<file path="src/rtl/alu_pkg.sv">
// -----------------------------------------------------------------------------
// alu_pkg
// Shared definitions for the execute-stage ALU: the 4-bit operation select type
// and the named operation codes.
//
// Bit 3 of a code selects subtract mode in the shared adder: B is inverted and
// the carry-in is 1. SUB, SLT and SLTU rely on this bit.
// -----------------------------------------------------------------------------
package alu_pkg;

    typedef logic [3:0] alu_ctrl_t;

    localparam alu_ctrl_t ALU_AND  = 4'b0000;
    localparam alu_ctrl_t ALU_OR   = 4'b0001;
    localparam alu_ctrl_t ALU_ADD  = 4'b0010;
    localparam alu_ctrl_t ALU_XOR  = 4'b0011;
    localparam alu_ctrl_t ALU_NOR  = 4'b0100;
    localparam alu_ctrl_t ALU_SLL  = 4'b0101;
    localparam alu_ctrl_t ALU_SRL  = 4'b0110;
    localparam alu_ctrl_t ALU_SRA  = 4'b0111;
    localparam alu_ctrl_t ALU_SUB  = 4'b1010;
    localparam alu_ctrl_t ALU_SLT  = 4'b1011;
    localparam alu_ctrl_t ALU_SLTU = 4'b1100;

endpackage

</file>
<file path="src/rtl/alu_shifter.sv">
// -----------------------------------------------------------------------------
// alu_shifter
// Barrel shifter for the ALU shift operations. A shift amount wider than the
// operand is not possible, because shamt is only $clog2(WIDTH) bits wide.
//
// Ports:
//   a      - value to shift (operand A)
//   shamt  - shift amount (low bits of operand B)
//   op     - ALU operation code; only SLL/SRL/SRA produce a non-zero result
//   result - shifted value, zero for every other op
// -----------------------------------------------------------------------------
module alu_shifter
    import alu_pkg::*;
#(
    parameter int WIDTH = 32,
    parameter int SHW   = $clog2(WIDTH)
) (
    input  logic [WIDTH-1:0] a,
    input  logic [SHW-1:0]   shamt,
    input  alu_ctrl_t        op,
    output logic [WIDTH-1:0] result
);

    logic signed [WIDTH-1:0] a_signed;

    assign a_signed = a;

    always_comb begin
        result = '0;
        case (op)
            ALU_SLL: result = a << shamt;
            ALU_SRL: result = a >> shamt;
            // Arithmetic shift replicates the sign bit a[WIDTH-1].
            ALU_SRA: result = a_signed >>> shamt;
            default: result = '0;
        endcase
    end

endmodule

</file>
<file path="src/rtl/alu_unit.sv">
// -----------------------------------------------------------------------------
// alu_unit
// Integer ALU for the execute stage. The result and zero flag are purely
// combinational; they feed branch resolution and forwarding. A registered copy
// of both is kept for the EX/MEM boundary.
//
// Ports:
//   clk    - rising-edge clock
//   rst_n  - asynchronous active-low reset (clears only out_q/zero_q)
//   A, B   - operands (rs, rt/immediate)
//   ctrl   - operation select (see alu_pkg)
//   en     - load enable for the registered outputs
//   out    - combinational result
//   zero   - combinational, 1 when out == 0
//   out_q  - registered result
//   zero_q - registered zero flag
//
// Optional feature (macro ALU_OVERFLOW_EN):
//   ovf    - combinational signed overflow, valid for ADD and SUB only
//   ovf_q  - registered ovf, reset value 0
//
// Load semantics: en is a plain load qualifier, not a handshake. On a rising
// clk edge with en=1 the registered outputs take the current combinational
// values; with en=0 they hold. There is no back-pressure.
// -----------------------------------------------------------------------------
module alu_unit
    import alu_pkg::*;
#(
    parameter int WIDTH = 32
) (
    input  logic             clk,
    input  logic             rst_n,
    input  logic [WIDTH-1:0] A,
    input  logic [WIDTH-1:0] B,
    input  logic [3:0]       ctrl,
    input  logic             en,
    output logic [WIDTH-1:0] out,
    output logic             zero,
    output logic [WIDTH-1:0] out_q,
    output logic             zero_q
`ifdef ALU_OVERFLOW_EN
   ,output logic             ovf,
    output logic             ovf_q
`endif
);

    localparam int SHW = $clog2(WIDTH);

    // ------------------------------------------------------------------
    // Shared adder. ctrl[3] puts it in subtract mode (A + ~B + 1). SLTU
    // shares this path, so its borrow comes from the same carry-out.
    // ------------------------------------------------------------------
    logic             sub_mode;
    logic [WIDTH-1:0] b_eff;
    logic [WIDTH:0]   sum_full;
    logic [WIDTH-1:0] sum;
    logic             carry;
    logic             ovf_raw;
    logic             slt_bit;
    logic             sltu_bit;

    assign sub_mode = ctrl[3];
    assign b_eff    = sub_mode ? ~B : B;
    assign sum_full = {1'b0, A} + {1'b0, b_eff} + {{WIDTH{1'b0}}, sub_mode};
    assign sum      = sum_full[WIDTH-1:0];
    assign carry    = sum_full[WIDTH];

    // Signed overflow: the addend signs agree but the sum sign differs.
    assign ovf_raw  = (A[WIDTH-1] == b_eff[WIDTH-1]) && (sum[WIDTH-1] != A[WIDTH-1]);

    // Correcting the sum sign with the overflow bit keeps SLT exact at the
    // extremes, e.g. 0x80000000 < 1 and 0x7FFFFFFF < -1.
    assign slt_bit  = sum[WIDTH-1] ^ ovf_raw;

    // A - B produces a carry-out exactly when A >= B (unsigned).
    assign sltu_bit = ~carry;

    // ------------------------------------------------------------------
    // Shifter
    // ------------------------------------------------------------------
    logic [WIDTH-1:0] shift_res;

    alu_shifter #(
        .WIDTH (WIDTH),
        .SHW   (SHW)
    ) u_shifter (
        .a      (A),
        .shamt  (B[SHW-1:0]),
        .op     (ctrl),
        .result (shift_res)
    );

    // ------------------------------------------------------------------
    // Result mux. Undefined codes yield 0, so zero is 1 for them.
    // ------------------------------------------------------------------
    always_comb begin
        out = '0;
        case (ctrl)
            ALU_AND:  out = A & B;
            ALU_OR:   out = A | B;
            ALU_ADD:  out = sum;
            ALU_XOR:  out = A ^ B;
            ALU_NOR:  out = ~(A | B);
            ALU_SLL:  out = shift_res;
            ALU_SRL:  out = shift_res;
            ALU_SRA:  out = shift_res;
            ALU_SUB:  out = sum;
            ALU_SLT:  out = {{(WIDTH-1){1'b0}}, slt_bit};
            ALU_SLTU: out = {{(WIDTH-1){1'b0}}, sltu_bit};
            default:  out = '0;
        endcase
    end

    assign zero = ~|out;

`ifdef ALU_OVERFLOW_EN
    assign ovf = ovf_raw && ((ctrl == ALU_ADD) || (ctrl == ALU_SUB));
`endif

    // ------------------------------------------------------------------
    // EX/MEM registered copy
    // ------------------------------------------------------------------
    always_ff @(posedge clk or negedge rst_n) begin
        if (!rst_n) begin
            out_q  <= '0;
            zero_q <= 1'b1;
        end else if (en) begin
            out_q  <= out;
            zero_q <= zero;
        end
    end

`ifdef ALU_OVERFLOW_EN
    always_ff @(posedge clk or negedge rst_n) begin
        if (!rst_n) begin
            ovf_q <= 1'b0;
        end else if (en) begin
            ovf_q <= ovf;
        end
    end
`endif

endmodule

</file>
<file path="config.mk">
export PLATFORM = ihp-sg13g2
export DESIGN_NAME = alu_unit
export DESIGN_NICKNAME = d
export VERILOG_FILES = /design/src/rtl/alu_pkg.sv /design/src/rtl/alu_shifter.sv /design/src/rtl/alu_unit.sv
export SDC_FILE = /design/constraint.sdc
export NUM_CORES = 1
export LEC_CHECK = 0
export BUFFER_PORTS_ARGS = -buffer_cell sg13g2_buf_2
export CORE_UTILIZATION = 65
export DETAILED_ROUTE_END_ITERATION = 8
export PLACE_DENSITY = 0.95
export RECOVER_POWER = 100
export SYNTH_ARGS = -nofsm -noshare
export SYNTH_HDL_FRONTEND = slang
export SYNTH_SLANG_ARGS = --single-unit
export TNS_END_PERCENT = 30
</file>
<file path="constraint.sdc">
create_clock -name clk -period 5.92 [get_ports clk]
set_input_delay 0.296 -clock clk [delete_from_list [all_inputs] [get_ports clk]]
set_output_delay 0.296 -clock clk [all_outputs]
set_load 0.05 [all_outputs]
</file>
### Yosys cells after proc, flatten, opt, wreduce, memory -nomap -nowiden

Index checks and enable logic that the tools add are counted.

| storage, ports and cells | value |
|---|---|
| register bits after elaboration | 33 |
| output and inout bits | 66 |

| cells by class | value |
|---|---|
| eq/ne operators | 12 |
| shift operators | 3 |
| reductions and logical operators | 6 |
| muxes and demuxes | 3 |
| bitwise gates (word level) | 7 |
| $add $sub $neg | 2 |

Operators by type and width:

| operator | count |
|---|---|
| $pmux 32 s8 | 1 |
| $pmux 32 s3 | 1 |
| $not 32->32 | 2 |
| $add 32x32->33 | 1 |
| $add 33x1->33 | 1 |
| $and 32x32->32 | 1 |
| $mux 32 | 1 |
| $or 32x32->32 | 1 |
| $reduce_or 32->1 | 1 |
| $shl 32x5->32 | 1 |
| $shr 32x5->32 | 1 |
| $sshr 32x5->32 | 1 |
| $xor 32x32->32 | 1 |
| $eq 4x3->1 const B | 4 |
| $eq 4x4->1 const B | 3 |
| $eq 4x2->1 const B | 2 |
| $eq 4x1->1 const B | 1 |
| $logic_not 4->1 | 1 |
| $reduce_or 3->1 | 1 |
| $reduce_or 2->1 | 1 |
| $eq 1x1->1 | 1 |
| $logic_and 1x1->1 | 1 |
| $logic_not 1->1 | 1 |
| $ne 1x1->1 | 1 |
| 2 further kinds | 2 |

### Logic depth before layout (Yosys ltp)

Gate-level depths: netlist of the first run.

| logic depth | value |
|---|---|
| word-level depth | 10 |
| mapped depth | 20 |
| depth with buffers taken out | 13 |

### Modules after synthesis

From an unflattened synthesis of the first run, not the netlist that was laid out.

| unflattened totals | value |
|---|---|
| cell total of the unflattened synthesis | 1,721 |
| area total of the unflattened synthesis | 20,976.5 um2 |

By module, submodules not included:

| module | cells each | seq. area each (um2) | area each (um2) | times used |
|---|---|---|---|---|
| alu_unit | 1,207 | 1,616.6 | 13,333.8 | 1 |
| alu_shifter | 514 | 0.0 | 7,642.7 | 1 |

### Least setup slack after synthesis of the first run

OpenSTA, ideal clock, no wires.

| timing path | value |
|---|---|
| kind | input port to output port |
| start | in A[1] |
| end | out zero |
| cell stages on the path | 17 |
| setup slack | 2.738 ns |
| data required time | 5.624 ns |
| data arrival time | 2.886 ns |
| path through | buf_16 buf_16 nand2b_1 a22oi_1 nand3_1 buf_4 a22oi_1 buf_8 nand2_2 a221oi_1 mux2_1 nand4_1 nor4_2 nand4_1 nor4_2 and4_1 nor2b_2 |

| between the ends | value |
|---|---|
| elaborated cells between the ends (all ways) | 17 |
| classes of those cells | 2 x add/sub; 1 x eq/ne; 3 x shift; 2 x mux; 6 x bitwise; 3 x reduce/logical |

RTL lines:

| item | RTL line | RTL |
|---|---|---|
| start, declared | alu_unit.sv:33 | `input logic [WIDTH-1:0] A,` |
| $add 32x32->33 (tied with other cells) | alu_unit.sv:64 | `assign sum_full = {1'b0, A} + {1'b0, b_eff} + {{WIDTH{1'b0}}, sub_mode};` |
| $add 33x1->33 or $pmux 32 s3 (tied branches) | alu_unit.sv:64, alu_shifter.sv:30 |  |
| $pmux 32 s8 (*) | alu_unit.sv:98 | `case (ctrl)` |
| net out[14] | alu_unit.sv:37 | `output logic [WIDTH-1:0] out,` |
| $reduce_or 32->1 (*) | alu_unit.sv:114 | `assign zero = ~\|out;` |
| $logic_not 1->1 (*) | alu_unit.sv:114 |  |
| end, declared | alu_unit.sv:38 | `output logic zero,` |

Mark *: on every way through the listed nets, which the timed path passes. The rest lies on a longest branch.

### Worst setup path after layout of the first run

| timing path | value |
|---|---|
| start | in ctrl[3] |
| end | out zero |

| between the ends | value |
|---|---|
| word-level cells in the longest chain between the ends | 9 |
| elaborated cells between the ends (all ways) | 25 |
| classes of those cells | 2 x add/sub; 12 x eq/ne; 3 x mux; 2 x bitwise; 6 x reduce/logical |

Ends and longest elaborated chain:

| item | RTL line | RTL |
|---|---|---|
| start, declared | alu_unit.sv:35 | `input logic [3:0] ctrl,` |
| $mux 32 | alu_unit.sv:63 | `assign b_eff = sub_mode ? ~B : B;` |
| $add 32x32->33 | alu_unit.sv:64 |  |
| $add 33x1->33 | alu_unit.sv:64 |  |
| $ne 1x1->1 | alu_unit.sv:69 | `assign ovf_raw = (A[WIDTH-1] == b_eff[WIDTH-1]) && (sum[WIDTH-1] != A[WIDTH-1]);` |
| $logic_and 1x1->1 | alu_unit.sv:69 |  |
| $xor 1x1->1 | alu_unit.sv:73 | `assign slt_bit = sum[WIDTH-1] ^ ovf_raw;` |
| $pmux 32 s8 (*) | alu_unit.sv:98 |  |
| $reduce_or 32->1 (*) | alu_unit.sv:114 |  |
| $logic_not 1->1 (*) | alu_unit.sv:114 |  |

Every way passes the cells marked *; elsewhere a longest branch is shown, timed or not.

==> flow_metrics.env, run 1 <==
export IMPL_outcome="finished clean"
export IMPL_synth_cell_types=39
export IMPL_end_kind="output pin"
export IMPL_drtPass1Iterations=6
export IMPL_clock_fmax_ghz=0.2084
export IMPL_die_y_um=211.5
export IMPL_maxCapViolCount=0
export IMPL_r2r_start="out_q[27]"
export IMPL_synth_top_cells_by_area="mux2_1 (11%), mux4_1 (9.8%), dfrbpq_1 (8.0%)"
export IMPL_syn_area_per_cell_sq_um=11.90
export IMPL_synth_common_cells="o21ai_1 (168), nor2_1 (148), buf_1 (139), nand2_1 (135)"
export IMPL_fin_crit_sh=0.8107
export IMPL_cts_num_sinks=33
export IMPL_worstSetupStartpoint="ctrl[3]"
export IMPL_cts_setup_buffers=0
export IMPL_h_tree_depth=3
export IMPL_clk_latency_ps=170
export IMPL_r2r_end="out_q[27]"
export IMPL_fanout_violations=0
export IMPL_rsz0062_at_grt="no"
export IMPL_yosysWarnings=1
export IMPL_crit_end="zero"
export IMPL_cp_data_required_time_ps=5620
export IMPL_grt_max_degree=9
export IMPL_drt_wirelength_per_cell_um=33.63
export IMPL_clockRootBuffer="buf_8"
export IMPL_period_needed_ps=4799
export IMPL_ys_flop_type="dfrbpq_1"
export IMPL_leakage_uw=0.7515
export IMPL_worst_slew_pin_slew_ps=456.2
export IMPL_grt_overflow=0
export IMPL_diodes=0
export IMPL_synth_top_area_share=0.1075
export IMPL_cts_hold_buf=0
export IMPL_vias=14510
export IMPL_syn_area_sq_um=20250
export IMPL_dieArea_sq_um=44740
export IMPL_grt_pass1_wl_um=91270
export IMPL_fp_coreArea_sq_um=30630
export IMPL_n_fill_cell=1550
export IMPL_via_per_inst=8.040
export IMPL_detail_route_iter0_violations=1847
export IMPL_dpl_cell_area_sq_um=20410
export IMPL_fin_skew_ps=0
export IMPL_cts_tree="built"
export IMPL_rows=46
export IMPL_hold_class="register to register"
export IMPL_crit_path_start_kind="input port"
export IMPL_worst_ep_arrival_time_ps=4500
export IMPL_slew_headroom=0.8181
export IMPL_timing_setup_tns_ps=0
export IMPL_crit_type="input port to output pin"
export IMPL_drv_slew=0
export IMPL_netlist_instances=1702
export IMPL_setup_violations=0
export IMPL_reg2reg_slack_ps=5460
export IMPL_cp_max_fo=8
export IMPL_drc_errors=0
export IMPL_ios=137
export IMPL_n_tap_cell=0
export IMPL_place_congestion=0.7070
export IMPL_yosysSeqAreaShare=0.07983
export IMPL_wirelength_um=60700
export IMPL_ir_drop_v=0.003534
export IMPL_dp_hpwl_um=50570
export IMPL_cts_resized=0
export IMPL_cts_buffers=9
export IMPL_io_buffers=136
export IMPL_nets=1871
export IMPL_final_cell_area_sq_um=20510
export IMPL_initial_utilization=0.6612
export IMPL_drive_gt1_frac=0.04765
export IMPL_track_usage=0.1733
export IMPL_power_density_nw_per_um2=65.53
export IMPL_antenna_found_initial=0
export IMPL_ys_seq_elements=33
export IMPL_yosysMostFrequentCell="o21ai_1"
export IMPL_clkTransAtPathRegs_ps=30
export IMPL_ant_nets=0
export IMPL_die_w_um=211.5
export IMPL_finalHoldViolCount=0
export IMPL_synth_fp_nets=1773
export IMPL_area_growth_pct=1.245
export IMPL_grt_pass1_vias=13050
export IMPL_cts_buffer_depth=2
export IMPL_yosysTopAreaCell="mux2_1"
export IMPL_r2r_cells=2
-- cell type report --
class | count | area (sq um) | area share
Multi-Input combinational cell | 1357 | 15740 | 0.7676
Inverter | 68 | 377.4 | 0.01840
Timing Repair Buffer | 331 | 2522 | 0.1230
Clock buffer | 9 | 212.3 | 0.01035
Clock inverter | 7 | 38.10 | 0.001858
Sequential cell | 33 | 1617 | 0.07884
-- stage by stage --
| stage | instances | total power (uW) | setup WS, ps | util | hold WS, ps |
|---|---|---|---|---|---|
| after floorplan | 1702 | 964.6 | 2738 | - | 393.0 |
| after global placement | 1789 | 1119 | 1828 | 0.6663 | 285.1 |
| after detailed placement | 1789 | 1146 | 1567 | 0.6663 | 287.1 |
| after CTS | 1805 | 1332 | 1500 | 0.6744 | 295.6 |
| after global routing | 1805 | 1394 | 946.8 | 0.6695 | 307.9 |
| final | 1805 | 1344 | 1121 | 0.6695 | 297.2 |
-- cells in the final DEF, fill, tap and decap left out --
master    Yosys  routed
o21ai_1     168     168
nor2b_2       1       1
nand2b_1     52      52
nor4_2        3       2
a221oi_1     46      46
and3_1       15      15
and4_1        9       9
or3_1        16      16
xor2_1       36      36
or4_1         9       9
nor3_1       54      54
mux2_1      120     120
buf_2        57      66
nor2_1      148     148
a22oi_1      75      75
nor2b_1      39      39
nor4_1       17      18
inv_1        66      73
or2_1        24      24
a21oi_2       5       3
buf_1       139     265
nand3b_1     14      14
inv_4         1       1
nor2_2        1       1
nand3_1      44      44
a21oi_1     120     122
a21o_1       30      30
xnor2_1      46      46
buf_8        13       9
nand4_1      31      31
mux4_1       52      52
and2_1       44      44
nand2_2       2       1
nand2_1     135     136
a21o_2        1       1
dfrbpq_1     33      33
inv_2         1       1
-- worst max-delay path, stage by stage --
cell and delay [ps]:
buf_1 110, buf_1 200, buf_1 170, buf_1 200
buf_1 210, buf_1 230, buf_1 210, buf_1 220
buf_1 170, buf_1 180, or3_1 130, a22oi_1 90
o21ai_1 90, and2_1 140, nand4_1 240, a21oi_1 340
or3_1 180, a21oi_1 70, nor4_1 300, nor2b_1 190
and4_1 200, nor2b_2 120, buf_1 230
-- power breakdown --
| part | internal (uW) | total (uW) | switching, uW |
|---|---|---|---|
| Clock | 115 | 183 | 67.6 |
| Combinational | 285 | 807 | 522 |
| Sequential | 342 | 353 | 11.2 |
-- cells by family after synthesis --
group	synth area share
AO/OA/AOI/OAI	0.2253
AND/OR/NAND/NOR	0.2889
XOR/XNOR	0.05877
buffers and inverters	0.1418
flip-flops	0.07983
multiplexers	0.2053
-- routing by layer --
| layer | up-vias | global-route usage | wire length, um |
|---|---|---|---|
| Metal5 | - | 0.002497 | 1100 |
| Metal4 | 160 | 0.03628 | 10230 |
| Metal1 | 6293 | - | - |
| Metal2 | 6469 | 0.4138 | 23950 |
| Metal3 | 1590 | 0.2608 | 25420 |
-- registers in the layout, indices dropped and copies added (netlist names) --
name,count
zero_q,1
out_q,32
-- how the worst min path moves through the flow --
stage	start	to	cells after the start	slack, ps
2_1_floorplan	rst_n	out_q[0]	0	390
3_3_place_gp	out_q[16]	out_q[16]	2	290
3_5_place_dp	out_q[30]	out_q[30]	2	290
4_1_cts	rst_n	out_q[27]	1	300
5_1_grt	out_q[30]	out_q[30]	2	310
6_report	out_q[30]	out_q[30]	2	300
Power figures use the tool's default switching activity.
==> inputs of run 2 (changes only) <==
--- a/config.mk
+++ b/config.mk
@@ -6,9 +6,9 @@
 export NUM_CORES = 1
 export LEC_CHECK = 0
 export BUFFER_PORTS_ARGS = -buffer_cell sg13g2_buf_2
-export CORE_UTILIZATION = 65
+export CORE_UTILIZATION = 58
 export DETAILED_ROUTE_END_ITERATION = 8
-export PLACE_DENSITY = 0.95
+export PLACE_DENSITY = 0.91
 export RECOVER_POWER = 100
 export SYNTH_ARGS = -nofsm -noshare
 export SYNTH_HDL_FRONTEND = slang
==> constraint.sdc (replaced) <==
create_clock -name clk -period 4.35 [get_ports clk]
set_input_delay 0.2175 -clock clk [delete_from_list [all_inputs] [get_ports clk]]
set_output_delay 0.2175 -clock clk [all_outputs]
set_load 0.05 [all_outputs]
==> flow_metrics.env, run 2 (synthesized netlist as in run 1, its figures left out) <==
export IMPL_period_needed_ps=3897
export IMPL_nets=1876
export IMPL_via_per_inst=7.943
export IMPL_end_kind="output pin"
export IMPL_cp_max_fo=8
export IMPL_rows=49
export IMPL_cts_buffer_depth=2
export IMPL_timing_setup_tns_ps=0
export IMPL_slowest_delay_ps=350
export IMPL_multi_input_area_sq_um=15750
export IMPL_top_register="out_q"
export IMPL_slew_headroom=0.8268
export IMPL_dr_wl_metal4_um=10210
export IMPL_initial_utilization=0.5872
export IMPL_drtPass1Iterations=5
export IMPL_h_tree_depth=3
export IMPL_power_density_nw_per_um2=88.86
export IMPL_n_tap_cell=0
export IMPL_dieArea_sq_um=49230
export IMPL_cts_buffers=9
export IMPL_clock_fmax_ghz=0.2566
export IMPL_cp_cell_sequence="buf_1 > buf_1 > buf_1 > buf_1 > buf_1 > xor2_1 > nand2_1 > a221oi_1 > nor3_1 > a21o_1 > nand4_1 > a21oi_1 > nand3b_1 > a21o_1 > nand4_1 > nor3_1 > and4_1 > nor2b_2 > buf_2"
export IMPL_fin_skew_ps=0
export IMPL_die_w_um=221.9
export IMPL_setup_violations=0
export IMPL_ios=137
export IMPL_n_fill_cell=1950
export IMPL_layout_common_cells="buf_1 (266), o21ai_1 (168), nor2_1 (148), nand2_1 (135), a21oi_1 (123)"
export IMPL_critPathMostFrequentCell="buf_1"
export IMPL_grt_pass1_vias=13040
export IMPL_hold_class="input port to register"
export IMPL_vias=14380
export IMPL_antenna_found_initial=0
export IMPL_crit_slowest_cell="a21oi_1"
export IMPL_drive_gt1_frac=0.05028
export IMPL_cts_resized=0
export IMPL_dp_hpwl_um=51390
export IMPL_cts_num_sinks=33
export IMPL_largestRegisters="out_q: 32 flops, zero_q: 1 flops"
export IMPL_wl_metal2_um=23840
export IMPL_drv_slew=0
export IMPL_grt_max_degree=9
export IMPL_regArea_sq_um=1617
export IMPL_leakage_uw=0.9685
export IMPL_ant_nets=0
export IMPL_clockRootBuffer="buf_8"
export IMPL_fp_coreArea_sq_um=34500
export IMPL_drc_errors=0
export IMPL_fin_hold_ws_ps=250.8
export IMPL_fanout_violations=0
export IMPL_final_common_cell="buf_1"
export IMPL_die_y_um=221.9
export IMPL_grt_overflow=0
export IMPL_clkTransAtPathRegs_ps=30
export IMPL_finalHoldViolCount=0
export IMPL_detail_route_iter0_violations=1691
export IMPL_wirelength_um=61310
export IMPL_ir_drop_v=0.002215
export IMPL_cts_hold_buf=0
export IMPL_cts_setup_buffers=0
export IMPL_clk_latency_ps=170
export IMPL_crit_type="input port to output pin"
export IMPL_worst_ep_arrival_time_ps=3680
export IMPL_outcome="finished clean"
export IMPL_cts_tree="built"
export IMPL_track_usage=0.1593
export IMPL_cp_data_required_time_ps=4130
export IMPL_largest_register_ff_count=32
export IMPL_fin_crit_sh=0.8958
export IMPL_place_congestion=0.6857
export IMPL_route_metal3_wl_um=26260
export IMPL_rsz0062_at_grt="no"
export IMPL_maxCapViolCount=0
export IMPL_worst_slew_pin_slew_ps=434.4
export IMPL_drt_wirelength_per_cell_um=33.87
export IMPL_crit_path_start_kind="input port"
export IMPL_grt_pass1_wl_um=91970
export IMPL_area_growth_pct=1.505
export IMPL_io_buffers=136
export IMPL_diodes=0
[run 2: cell types whose count changed in the layout (fill, tap and decap cells not counted)]
cell | before | now
buf_2 | 66 | 70
nor4_2 | 2 | 3
a21oi_2 | 3 | 2
nor4_1 | 18 | 17
nand2_2 | 1 | 2
a21oi_1 | 122 | 123
buf_1 | 265 | 266
nand2_1 | 136 | 135
[run 2: final timing paths]
| check | slack [ps] | endpoint | depth (start not counted) | startpoint |
|---|---|---|---|---|
| max in group asynchronous | 3410 | out_q[4] | 3 | rst_n |
| setup / recovery | 450 | zero | 19 | ctrl[3] |
| hold reg to reg | 300 | out_q[30] | 2 | out_q[30] |
| hold / removal | 250 | out_q[27] | 2 | en |
| min in group asynchronous | 350 | out_q[21] | 1 | rst_n |
| setup reg to reg | 3890 | out_q[6] | 1 | out_q[6] |
[run 2: where the power goes]
| part | internal [uW] | switching, uW |
|---|---|---|
| sequential | 465 | 15.5 |
| combinational | 389 | 705 |
| clock | 157 | 93.9 |
[run 2: worst max-delay path, delay by kind of cell]
| family | cells | cell delay (ps) |
|---|---|---|
| AO/OA/AOI/OAI | 4 | 740 |
| buffers and inverters | 6 | 1090 |
| XOR/XNOR | 1 | 150 |
| AND/OR/NAND/NOR | 8 | 1480 |
[run 2: final cells by class]
type	instances	share of cell area
clock buffers	9	0.01033
clock inverters	7	0.001853
inverters	68	0.01836
multi-input cells	1357	0.7660
flip-flops and latches	33	0.07863
repair buffers	336	0.1248
[run 2: metal layers]
metal,vias to the layer above,track usage,share of wire
Metal1,6291,-,-
Metal2,6389,0.3691,0.39
Metal3,1553,0.2465,0.43
Metal4,144,0.03411,0.17
Metal5,-,0.002508,0.016
[run 2: per-stage QoR]
stage	setup WS, ps	power [uW]	instance area (sq um)	utilization	std cells
2_1_floorplan	1325	1313	20250	-	1702
3_3_place_gp	849.1	1532	20450	0.5929	1794
3_5_place_dp	731.1	1561	20450	0.5929	1794
4_1_cts	727.2	1816	20700	0.6002	1810
5_1_grt	266.0	1903	20560	0.5960	1810
6_report	453.1	1827	20560	0.5960	1810
